===== src/rtl/enc_stream_merger_pkg.sv =====
`default_nettype none
// ============================================================================
//  Module      : enc_stream_merger_pkg
//  Description : Shared types and defaults for the RS encoder output merger.
//                Holds the beat-phase encoding, the symbol width and the
//                default parity length.
//  Revision    : 1.0 - initial release
// ============================================================================
package enc_stream_merger_pkg;

  localparam int EGF_DIM     = 8;   // bits per Galois-field symbol
  localparam int RSC_PAR_LEN = 16;  // default parity symbols per codeword

  // What an output beat is made of:
  //   SEL_MES : message only
  //   SEL_MTP : message tail followed by parity head
  //   SEL_PAR : parity only
  //   SEL_PTM : parity tail followed by the next codeword's message head
  typedef enum logic [1:0] {
    SEL_MES = 2'd0,
    SEL_MTP = 2'd1,
    SEL_PAR = 2'd2,
    SEL_PTM = 2'd3
  } sel_phase_t;

endpackage
`default_nettype wire


===== src/rtl/enc_merge_mux.sv =====
`default_nettype none
// ============================================================================
//  Module      : enc_merge_mux
//  Description : Combinational lane mux that builds one output beat from the
//                message head window and the parity register.
//  Ports       : phase    - beat composition
//                cnt      - m (MTP: message symbols) or p (PTM: parity symbols)
//                mes_data - message window, lane SYM-1 oldest
//                par_data - parity block, index PAR_LEN-1 transmitted first
//                par_off  - parity symbols already transmitted from par_data
//                beat     - assembled beat, lane SYM-1 earliest
//  Revision    : 1.0 - initial release
// ============================================================================
module enc_merge_mux
  import enc_stream_merger_pkg::*;
#(
  parameter  int SYM     = 4,
  parameter  int DIM     = EGF_DIM,
  parameter  int PAR_LEN = RSC_PAR_LEN,
  localparam int CW      = $clog2(SYM + 1),
  localparam int OW      = $clog2(PAR_LEN + 1)
) (
  input  sel_phase_t             phase,
  input  logic [CW-1:0]          cnt,
  input  logic [SYM*DIM-1:0]     mes_data,
  input  logic [PAR_LEN*DIM-1:0] par_data,
  input  logic [OW-1:0]          par_off,
  output logic [SYM*DIM-1:0]     beat
);

  // k-th oldest message symbol of the window
  function automatic logic [DIM-1:0] mes_sym(input logic [SYM*DIM-1:0] v, input int k);
    if (k < 0 || k >= SYM) return '0;
    return DIM'(v >> ((SYM - 1 - k) * DIM));
  endfunction

  // parity symbol at absolute index idx
  function automatic logic [DIM-1:0] par_sym(input logic [PAR_LEN*DIM-1:0] v, input int idx);
    if (idx < 0 || idx >= PAR_LEN) return '0;
    return DIM'(v >> (idx * DIM));
  endfunction

  int             w_n;
  int             w_off;
  logic [DIM-1:0] w_sym;

  // pos counts beat positions in transmission order (0 = lane SYM-1)
  always_comb begin
    w_n   = int'(cnt);
    w_off = int'(par_off);
    w_sym = '0;
    beat  = '0;
    for (int pos = 0; pos < SYM; pos++) begin
      case (phase)
        SEL_MES: w_sym = mes_sym(mes_data, pos);
        SEL_MTP: w_sym = (pos < w_n) ? mes_sym(mes_data, pos)
                                     : par_sym(par_data, PAR_LEN - 1 - w_off - (pos - w_n));
        SEL_PAR: w_sym = par_sym(par_data, PAR_LEN - 1 - w_off - pos);
        default: w_sym = (pos < w_n) ? par_sym(par_data, PAR_LEN - 1 - w_off - pos)
                                     : mes_sym(mes_data, pos - w_n);
      endcase
      beat[(SYM-1-pos)*DIM +: DIM] = w_sym;
    end
  end

endmodule
`default_nettype wire


===== src/rtl/enc_stream_merger.sv =====
`default_nettype none
// ============================================================================
//  Module      : enc_stream_merger
//  Description : Merges the message stream and per-codeword parity blocks
//                into a continuous stream of SYM-symbol beats, tracking the
//                codeword position with runtime shortening.
//  Ports       : cfg_mes_len            - message length, sampled at codeword start
//                mes_data/mes_avail     - message head window and its fill level
//                mes_pop                - message symbols consumed (combinational)
//                par_in_data/valid/ready- parity block handshake
//                out_data/valid/ready   - output beat handshake
//                out_last               - beat holds the final parity symbol
//  Revision    : 1.0 - initial release
// ============================================================================
module enc_stream_merger
  import enc_stream_merger_pkg::*;
#(
  parameter  int SYM         = 4,
  parameter  int DIM         = EGF_DIM,
  parameter  int PAR_LEN     = RSC_PAR_LEN,
  parameter  int MES_LEN_MAX = 239,
  localparam int MW          = $clog2(MES_LEN_MAX + 1),
  localparam int AW          = $clog2(SYM + 1),
  localparam int PW          = $clog2(PAR_LEN + 1)
) (
  input  logic                   clk,
  input  logic                   rst_n,
  input  logic [MW-1:0]          cfg_mes_len,
  input  logic [SYM*DIM-1:0]     mes_data,
  input  logic [AW-1:0]          mes_avail,
  output logic [AW-1:0]          mes_pop,
  input  logic [PAR_LEN*DIM-1:0] par_in_data,
  input  logic                   par_in_valid,
  output logic                   par_in_ready,
  output logic [SYM*DIM-1:0]     out_data,
  output logic                   out_valid,
  input  logic                   out_ready,
  output logic                   out_last
);

  localparam logic [MW-1:0] SYM_M = MW'(SYM);
  localparam logic [PW-1:0] SYM_P = PW'(SYM);
  localparam logic [AW-1:0] SYM_A = AW'(SYM);
  localparam logic [PW-1:0] PAR_P = PW'(PAR_LEN);

  logic [MW-1:0]          r_mes_left;
  logic [PW-1:0]          r_par_left;
  logic                   r_boundary;
  logic [PAR_LEN*DIM-1:0] r_par;
  logic                   r_par_full;

  logic [MW-1:0]          w_mes_eff;
  logic [PW-1:0]          w_par_eff;
  logic [PW-1:0]          w_par_off;
  sel_phase_t             w_phase;
  logic [AW-1:0]          w_cnt;
  logic [AW-1:0]          w_need_mes;
  logic                   w_need_par;
  logic [MW-1:0]          w_mes_nxt;
  logic [PW-1:0]          w_par_nxt;
  logic                   w_bnd_nxt;
  logic                   w_last;
  logic                   w_par_done;
  logic                   w_ready;
  logic                   w_load;
  logic [SYM*DIM-1:0]     w_beat;

  // At a boundary the counters behave as if already reloaded from cfg.
  assign w_mes_eff = r_boundary ? cfg_mes_len : r_mes_left;
  assign w_par_eff = r_boundary ? PAR_P : r_par_left;
  assign w_par_off = PAR_P - w_par_eff;

  always_comb begin
    w_phase    = SEL_PAR;
    w_cnt      = '0;
    w_need_mes = '0;
    w_need_par = 1'b1;
    w_mes_nxt  = w_mes_eff;
    w_par_nxt  = w_par_eff;
    w_bnd_nxt  = 1'b0;
    w_last     = 1'b0;
    w_par_done = 1'b0;
    if (w_mes_eff >= SYM_M) begin
      w_phase    = SEL_MES;
      w_need_mes = SYM_A;
      w_need_par = 1'b0;
      w_mes_nxt  = w_mes_eff - SYM_M;
    end else if (w_mes_eff != '0) begin
      w_phase    = SEL_MTP;
      w_cnt      = AW'(w_mes_eff);
      w_need_mes = AW'(w_mes_eff);
      w_mes_nxt  = '0;
      w_par_nxt  = w_par_eff - (SYM_P - PW'(w_mes_eff));
    end else if (w_par_eff >= SYM_P) begin
      w_phase    = SEL_PAR;
      w_par_nxt  = w_par_eff - SYM_P;
      if (w_par_eff == SYM_P) begin
        w_bnd_nxt  = 1'b1;
        w_last     = 1'b1;
        w_par_done = 1'b1;
      end
    end else begin
      // Parity tail shares the beat with the next codeword's first symbols,
      // so that codeword starts here rather than through the boundary flag.
      w_phase    = SEL_PTM;
      w_cnt      = AW'(w_par_eff);
      w_need_mes = SYM_A - AW'(w_par_eff);
      w_mes_nxt  = cfg_mes_len - MW'(SYM_A - AW'(w_par_eff));
      w_par_nxt  = PAR_P;
      w_last     = 1'b1;
      w_par_done = 1'b1;
    end
  end

  assign w_ready      = (w_need_mes <= mes_avail) && (!w_need_par || r_par_full);
  assign w_load       = w_ready && (!out_valid || out_ready);
  assign mes_pop      = w_load ? w_need_mes : '0;
  assign par_in_ready = !r_par_full;

  enc_merge_mux #(
    .SYM     (SYM),
    .DIM     (DIM),
    .PAR_LEN (PAR_LEN)
  ) u_mux (
    .phase    (w_phase),
    .cnt      (w_cnt),
    .mes_data (mes_data),
    .par_data (r_par),
    .par_off  (w_par_off),
    .beat     (w_beat)
  );

  always_ff @(posedge clk or negedge rst_n) begin
    if (!rst_n) begin
      out_data   <= '0;
      out_valid  <= 1'b0;
      out_last   <= 1'b0;
      r_mes_left <= '0;
      r_par_left <= '0;
      r_boundary <= 1'b1;
      r_par      <= '0;
      r_par_full <= 1'b0;
    end else begin
      if (w_load) begin
        out_data   <= w_beat;
        out_last   <= w_last;
        out_valid  <= 1'b1;
        r_mes_left <= w_mes_nxt;
        r_par_left <= w_par_nxt;
        r_boundary <= w_bnd_nxt;
      end else if (out_ready) begin
        out_valid  <= 1'b0;
      end
      // Fill and drain are exclusive: fill needs empty, drain needs full.
      if (par_in_valid && !r_par_full) begin
        r_par      <= par_in_data;
        r_par_full <= 1'b1;
      end else if (w_load && w_par_done) begin
        r_par_full <= 1'b0;
      end
    end
  end

endmodule
`default_nettype wire

===== config.mk =====
export PLATFORM = asap7
export DESIGN_NAME = enc_stream_merger
export DESIGN_NICKNAME = d
export VERILOG_FILES = /design/src/rtl/enc_stream_merger_pkg.sv /design/src/rtl/enc_merge_mux.sv /design/src/rtl/enc_stream_merger.sv
export SDC_FILE = /design/constraint.sdc
export NUM_CORES = 1
export LEC_CHECK = 0
export BUFFER_PORTS_ARGS = -buffer_cell BUFx4_ASAP7_75t_R
export CAP_MARGIN = 20
export CORE_ASPECT_RATIO = 1.4
export CORE_UTILIZATION = 25
export CORNER = WC
export CTS_BUF_LIST = BUFx4_ASAP7_75t_R BUFx8_ASAP7_75t_R
export DETAILED_ROUTE_END_ITERATION = 6
export SLEW_MARGIN = 20
export SYNTH_ARGS = -nofsm -noshare
export SYNTH_HDL_FRONTEND = slang
export SYNTH_HIERARCHICAL = 1
export SYNTH_MINIMUM_KEEP_SIZE = 0
export SYNTH_SLANG_ARGS = --single-unit

===== constraint.sdc =====
# times in ps, capacitances in fF
create_clock -name clk -period 1470 [get_ports clk]
set_input_delay 73.5 -clock clk [delete_from_list [all_inputs] [get_ports clk]]
set_output_delay 73.5 -clock clk [all_outputs]
set_load 10 [all_outputs]

==> results of run 1 <==
cell type report:
cell class,instances,area (µm²)
tie cells,180,7.87
flip-flops and latches,177,67.1
inverters,287,12.7
repair buffers,404,36.9
well taps,391,11.4
multi-input cells,2173,222
fillers,6188,908
clock buffers,17,2.97
clock inverters,15,4.32
state kept, by name, indices dropped and copies added, names as in the netlist:
name / flops
r_par: 128
r_boundary: 1
out_data: 32
out_last: 1
out_valid: 1
r_mes_left: 8
r_par_left: 5
r_par_full: 1
routing by layer:
metal	up-vias	wire [µm]	global-route usage [%]
M3	2956	6130	21.1
M2	16697	4380	22.4
M1	10737	-	-
M5	23	852	4.49
M7	-	62	0.424
M6	8	23	0.0431
M4	440	1640	3.59
final timing paths:
path | slack, ps | to | depth (start not counted)
setup reg to reg | 101 | out_data[5]$_DFFE_PN0P_ | 18
hold / removal | 18 | r_par[120]$_DFFE_PN0P_ | 3
setup / recovery | 101 | out_data[5]$_DFFE_PN0P_ | 18
hold reg to reg | 85 | out_last$_DFFE_PN0P_ | 1
max in group asynchronous | 1136 | r_boundary$_DFFE_PN1P_ | 5
min in group clk | 20 | r_par[45]$_DFFE_PN0P_ | 3
report_power, final:
part | leakage (µW) | switching, µW | internal (µW) | total (µW)
clock | 0.105 | 56.9 | 40.5 | 97.5
combinational | 3.25 | 468 | 390 | 861
sequential | 0.462 | 12.8 | 117 | 130
total | 3.82 | 538 | 547 | 1090
worst min-delay path: stages:
cell,delay (ps)
BUFx2,19
BUFx2,23
BUFx8,49
kinds of logic after synthesis:
family                     synth area share, %
adders and majority gates                0.925
xor gates and xnor gates                  2.06
other                                   0.0272
DFF                                       20.9
AOI/OAI and AO/OA                         38.2
and+or+nand+nor                           28.0
buffers and inverters                     9.87
cell usage after synthesis, types with 4 or more instances:
master       count  area [µm²]
OA22x2          21        3.06
OR3x1          189        16.5
OA211x2        165        19.2
OAI22x1         32        4.67
AND4x1          18        1.84
NAND2x1        106        9.27
NOR2x1         168        14.7
AOI211x1        26        4.55
AND5x1           5       0.583
OA21x2         204        20.8
AO22x1          24        3.15
AO32x1          14        1.63
NAND3x1          5       0.802
AOI221x1         4       0.816
INVx1          286        12.5
OR4x1           35        3.57
OAI21x1         46        5.37
AOI21x1         60        7.00
XNOR2x2         23        3.69
AO21x2          10        1.02
FAx1            12        2.45
BUFx3           25        2.19
AO222x2         12        2.10
OR2x2           36        3.15
BUFx6f           4       0.583
AO211x2          4       0.933
OR5x1            7       0.816
AOI22x1          8        1.17
AO21x1         389        34.0
MAJx2            4       0.525
BUFx2          218        15.9
AND2x2         309        27.0
AND3x1         127        11.1
DFFASRHQNx1    177        67.1
AO221x1         76        11.1
XOR2x2          15        2.41
through the flow:
| stage | instances | power (µW) | worst slack [ps] |
|---|---|---|---|
| after floorplan | 3067 | 823 | 227 |
| after global placement | 3476 | 962 | 133 |
| after detailed placement | 3476 | 964 | 124 |
| after CTS | 3640 | 1070 | 126 |
| after global routing | 3644 | 1110 | 68.5 |
| final | 3644 | 1090 | 101 |
==> flow_summary.yaml, run 1 <==
worst_hold_path:
  hold_path.class: "in -> async"
setup_path:
  crit_fanout: 21
  worst_ep_required_time_ps: 1555
  cpMostUsedCell: "INVx1"
  setup.worst_path.class: "reg -> reg"
  critPathCaptureType: "flop"
  rr_startpoint: "r_boundary$_DFFE_PN1P_"
  slowest_delay_ps: 150
  critPathSlowestCell: "DFFASRHQNx1"
  startpoint_type: "flop"
  cp_top_family: "buffers and inverters"
  crit_chain: "INVx1, NAND2x1, AND4x1, AND2x2, AND3x1, OA21x2, INVx1, MAJx2, INVx1, FAx1, BUFx2, INVx1, AND2x2, AO32x1, AOI21x1, AO221x1, AND3x1, AO21x1"
  crit_buf_inv: 5
  timing.critical_path.from: "r_boundary$_DFFE_PN1P_"
  cp.arrival_ps: 1454
global_routing:
  gr-usage-all-layers_pct: 10.6
  grt_remaining_overflow: 0
  grt_pass1_wl_um: 17800
  grt_pass1_vias: 26109
  grt_max_degree: 85
timing:
  fin_crit_ps: 1369
  slew_violations: 0
  post-route-period-util_pct: 93.2
  worst_pin_slew_ps: 265
  setup_violations: 0
  hold_ws_ps: 18.0
  worst_clock_skew_ps: 16.5
  clock.fmax_mhz: 730
  setup_tns_ps: 0
  slew_headroom_pct: 17.3
  finalHoldViolations: 0
  rsz0062_at_grt: "no"
layout:
  final_layout_size_suffix_gt1_share_pct: 38.6
  final_common_cell: "AO21x1"
  antennaDiodeCount: 0
  syn_to_final_growth_pct: 13.8
  design_area_um2: 366
  fin_nets: 3427
  post-route-util_pct: 28.7
  final_cell_mix: "AO21x1 (389), AND2x2 (309), INVx1 (282), BUFx4 (211), OA21x2 (204)"
logic_synthesis:
  avgSynthCellArea_um2: 0.111
  yosysWarnings: 33
  synthFlopType: "DFFASRHQNx1"
  postSynth.asyncResetShare_pct: 100
  synth.yosys.seq_area_share_pct: 20.9
  synthCells: 2889
  synth_area_um2: 321
  synth_seq_cells: 177
  yosysUniqueCellTypes: 51
floorplanning:
  die_h_um: 44.4
  start_util_pct: 25.2
  die-area_mm2: 0.00143
  core_area_mm2: 0.00127
  ioPinCount: 213
  rows: 156
  die_w_um: 32.3
clock_tree:
  cts_tree: "done"
  cts_sinks: 177
  htreeDepth: 4
  ctsHoldBuffers: 132
  cts_root_buf: "BUFx8"
  clk_pin_slew_ps: 35
  cts_resized: 0
  clk_latency_ps: 115
  cts_buffers: 17
  cts_setup_buffers: 0
  clock_path_buffers: 2
power_and_ir_drop:
  leakage_uw: 3.82
  ir_worst_vdd_uv: 1140
  p_per_area_mw_per_mm2: 2980
routing:
  postRouteAntennaNets: 0
  wl_per_cell_um: 3.59
  viasPerCell: 8.47
  drt-total-wl_um: 13100
  route.detailed.drc: 0
  firstDrtPassIters: 5
  vias: 30861
  drtIter0Drc: 1012
placed_design:
  hpwl_um: 10200
  post_dp_cell_area_um2: 348
  io_buffers: 212
  gp_congestion: 0.692
status:
  status: "completed"
job:
  cap_violations: 0
Power figures use the tool's default switching activity.
==> run 2, diff against run 1 <==
ABC_AREA = 1   (was default)
PLACE_DENSITY = 0.45   (was default)
RECOVER_POWER = 100   (was default)
==> run 2 against run 1 <==
The run now ends with max-slew violations unresolved; register-to-register slack better by 34 ps; design area is 0.59% lower; non-clock buffer count down 122; maximum frequency increased by 2.6%; worst hold slack worse by 0.60 ps.
==> flow_summary.yaml, run 2 <==
clock_tree:
  cts_root_buf: "BUFx8"
  clk_pin_slew_ps: 28
  clk_latency_ps: 109
  ctsHoldBuffers: 3
  cts_tree: "done"
  cts_buffers: 17
  cts_setup_buffers: 0
  cts_resized: 0
  clock_path_buffers: 2
  htreeDepth: 4
  cts_sinks: 177
logic_synthesis:
  synth.yosys.seq_area_share_pct: 20.1
  synth_area_um2: 334
  postSynth.asyncResetShare_pct: 100
  synth_top_area_share_pct: 20.1
  yosysMostFrequentCell: "AO21x1"
  synthFlopType: "DFFASRHQNx1"
  avgSynthCellArea_um2: 0.110
  synthCells: 3023
  yosysWarnings: 33
  yosys.area.top_type: "DFFASRHQNx1"
  yosys-top-cells-count: "AO21x1 (435), INVx1 (375), NAND2x1 (348)"
  ys_top_cells_by_area: "DFFASRHQNx1 (20%), AO21x1 (11%), AOI21x1 (10%), NAND2x1 (9.1%), OAI21x1 (9.0%)"
  synth_seq_cells: 177
  yosysUniqueCellTypes: 43
timing:
  slew_headroom_pct: -68.5
  clock.fmax_mhz: 749
  timing.final.ws_setup_ps: 135
  hold_ws_ps: 17.4
  finalHoldViolations: 0
  setup_tns_ps: 0
  rsz0062_at_grt: "no"
  worst_clock_skew_ps: 10.0
  setup_violations: 0
  worst_pin_slew_ps: 539
  post-route-period-util_pct: 90.8
  fin_crit_ps: 1335
  slew_violations: 305
global_routing:
  grt_pass1_wl_um: 17900
  gr-usage-all-layers_pct: 10.5
  grt_pass1_vias: 24122
  grt_max_degree: 79
  grt_remaining_overflow: 0
setup_path:
  crit_buf_inv: 7
  critPathCaptureType: "flop"
  cp.depth: 23
  cp.arrival_ps: 1426
  cpMostUsedCell: "AOI21x1"
  crit_chain: "BUFx2, INVx3, NAND2x1, AOI22x1, INVx2, NOR2x2, OA211x2, INVx1, NOR2x1, NOR2x2, INVx1, FAx1, FAx1, FAx1, INVx1, BUFx2, AOI21x1, AOI21x1, AOI21x1, AOI21x1, OAI21x1, NAND2x2, OAI21x1"
  setup.worst_path.class: "reg -> reg"
  slowest_delay_ps: 122
  rr_worst_depth: 23
  crit_fanout: 29
  startpoint_type: "flop"
  cp_top_family: "buffers and inverters"
  critPathSlowestCell: "BUFx2"
  worst_ep_required_time_ps: 1561
routing:
  wl_m2_um: 4710
  vias: 28264
  wl_m4_um: 933
  postRouteAntennaNets: 0
  drt-total-wl_um: 13200
  route.detailed.drc: 0
  viasPerCell: 7.68
  wl_m3_um: 6810
  firstDrtPassIters: 4
  wl_per_cell_um: 3.59
  drtIter0Drc: 556
placed_design:
  gp_congestion: 0.660
  preCtsSetupSlack_ps: 197
  io_buffers: 212
  place_inst: 3645
  hpwl_um: 11000
floorplanning:
  ioPinCount: 213
  rows: 159
  die-area_mm2: 0.00149
  die_w_um: 32.9
  start_util_pct: 25.2
  core_area_mm2: 0.00132
  die_h_um: 45.2
job:
  cap_violations: 0
layout:
  final_layout_size_suffix_gt1_share_pct: 21.0
  fin_nets: 3458
  antennaDiodeCount: 0
  top_regs: "r_par x128, out_data x32, r_mes_left x8"
  final-instance-count-excl-fill: 3682
  final_common_cell: "AO21x1"
  final_cell_mix: "AO21x1 (435), INVx1 (372), NAND2x1 (348), AOI21x1 (290), OAI21x1 (257)"
  largest-register: "r_par"
  largest_register_ffs: 128
  syn_to_final_growth_pct: 8.93
worst_hold_path:
  hold_path.class: "in -> reg"
  whs_path_depth: 3
status:
  status: "finished, violations left"
  violations: "max-slew violations"
-- run 2: metrics by stage --
stage | area [µm²] | util (%)
floorplan | 342 | -
global placement | 359 | 27.1
detailed placement | 360 | 27.2
CTS | 365 | 27.6
global route | 364 | 27.5
finish | 364 | 27.5
-- run 2: cell families (layout without fill, tap and decap cells) --
group / count (synthesis) / count (layout) / synth area share, %
AO/OA/AOI/OAI: 1209 / 1209 / 38.4
XOR/XNOR: 26 / 26 / 1.26
adder cells (fa/ha/maj): 14 / 14 / 0.813
buffers and inverters: 622 / 704 / 11.6
flip-flops: 177 / 177 / 20.1
other: 2 / 181 / 0.0262
AND/OR/NAND/NOR: 973 / 973 / 27.8
-- run 2: final timing paths --
| kind | start | end | slack, ps |
|---|---|---|---|
| max | r_boundary$_DFFE_PN1P_ | out_data[9]$_DFFE_PN0P_ | 135 |
| min | out_ready | out_valid$_DFFE_PN0P_ | 17 |
| max reg2reg | r_boundary$_DFFE_PN1P_ | out_data[9]$_DFFE_PN0P_ | 135 |
| min reg2reg | out_data[26]$_DFFE_PN0P_ | out_data[26]$_DFFE_PN0P_ | 81 |
| max in group asynchronous | rst_n | r_par[47]$_DFFE_PN0P_ | 886 |
| min in group asynchronous | rst_n | r_par[106]$_DFFE_PN0P_ | 124 |
-- run 2: cell type report --
| type | count | area [µm²] |
|---|---|---|
| Timing Repair Buffer | 282 | 26.3 |
| Sequential cell | 177 | 67.1 |
| Fill cell | 6669 | 960 |
| Tie cell | 181 | 7.92 |
| Clock inverter | 11 | 1.57 |
| Multi-Input combinational cell | 2222 | 228 |
| Clock buffer | 21 | 3.67 |
| Tap cell | 398 | 11.6 |
| Inverter | 390 | 17.5 |
-- run 2: per-layer routing --
| metal | global-route usage, % | share of wire [%] | vias to the layer above |
|---|---|---|---|
| M1 | - | - | 10287 |
| M2 | 21.7 | 36 | 16245 |
| M3 | 22.5 | 51 | 1471 |
| M4 | 2.60 | 7.1 | 253 |
| M5 | 4.20 | 5.6 | 4 |
| M6 | 0 | 0 | 4 |
| M7 | 0.151 | 0.25 | - |
-- run 2: worst min-delay path: stages --
cell and delay (ps):
BUFx4 27, INVx1 15, AO21x1 32
Power of run 2 is left out: the tool's default activity adds up to more than one toggle a clock period on the data nets, which glitch-free logic cannot reach.
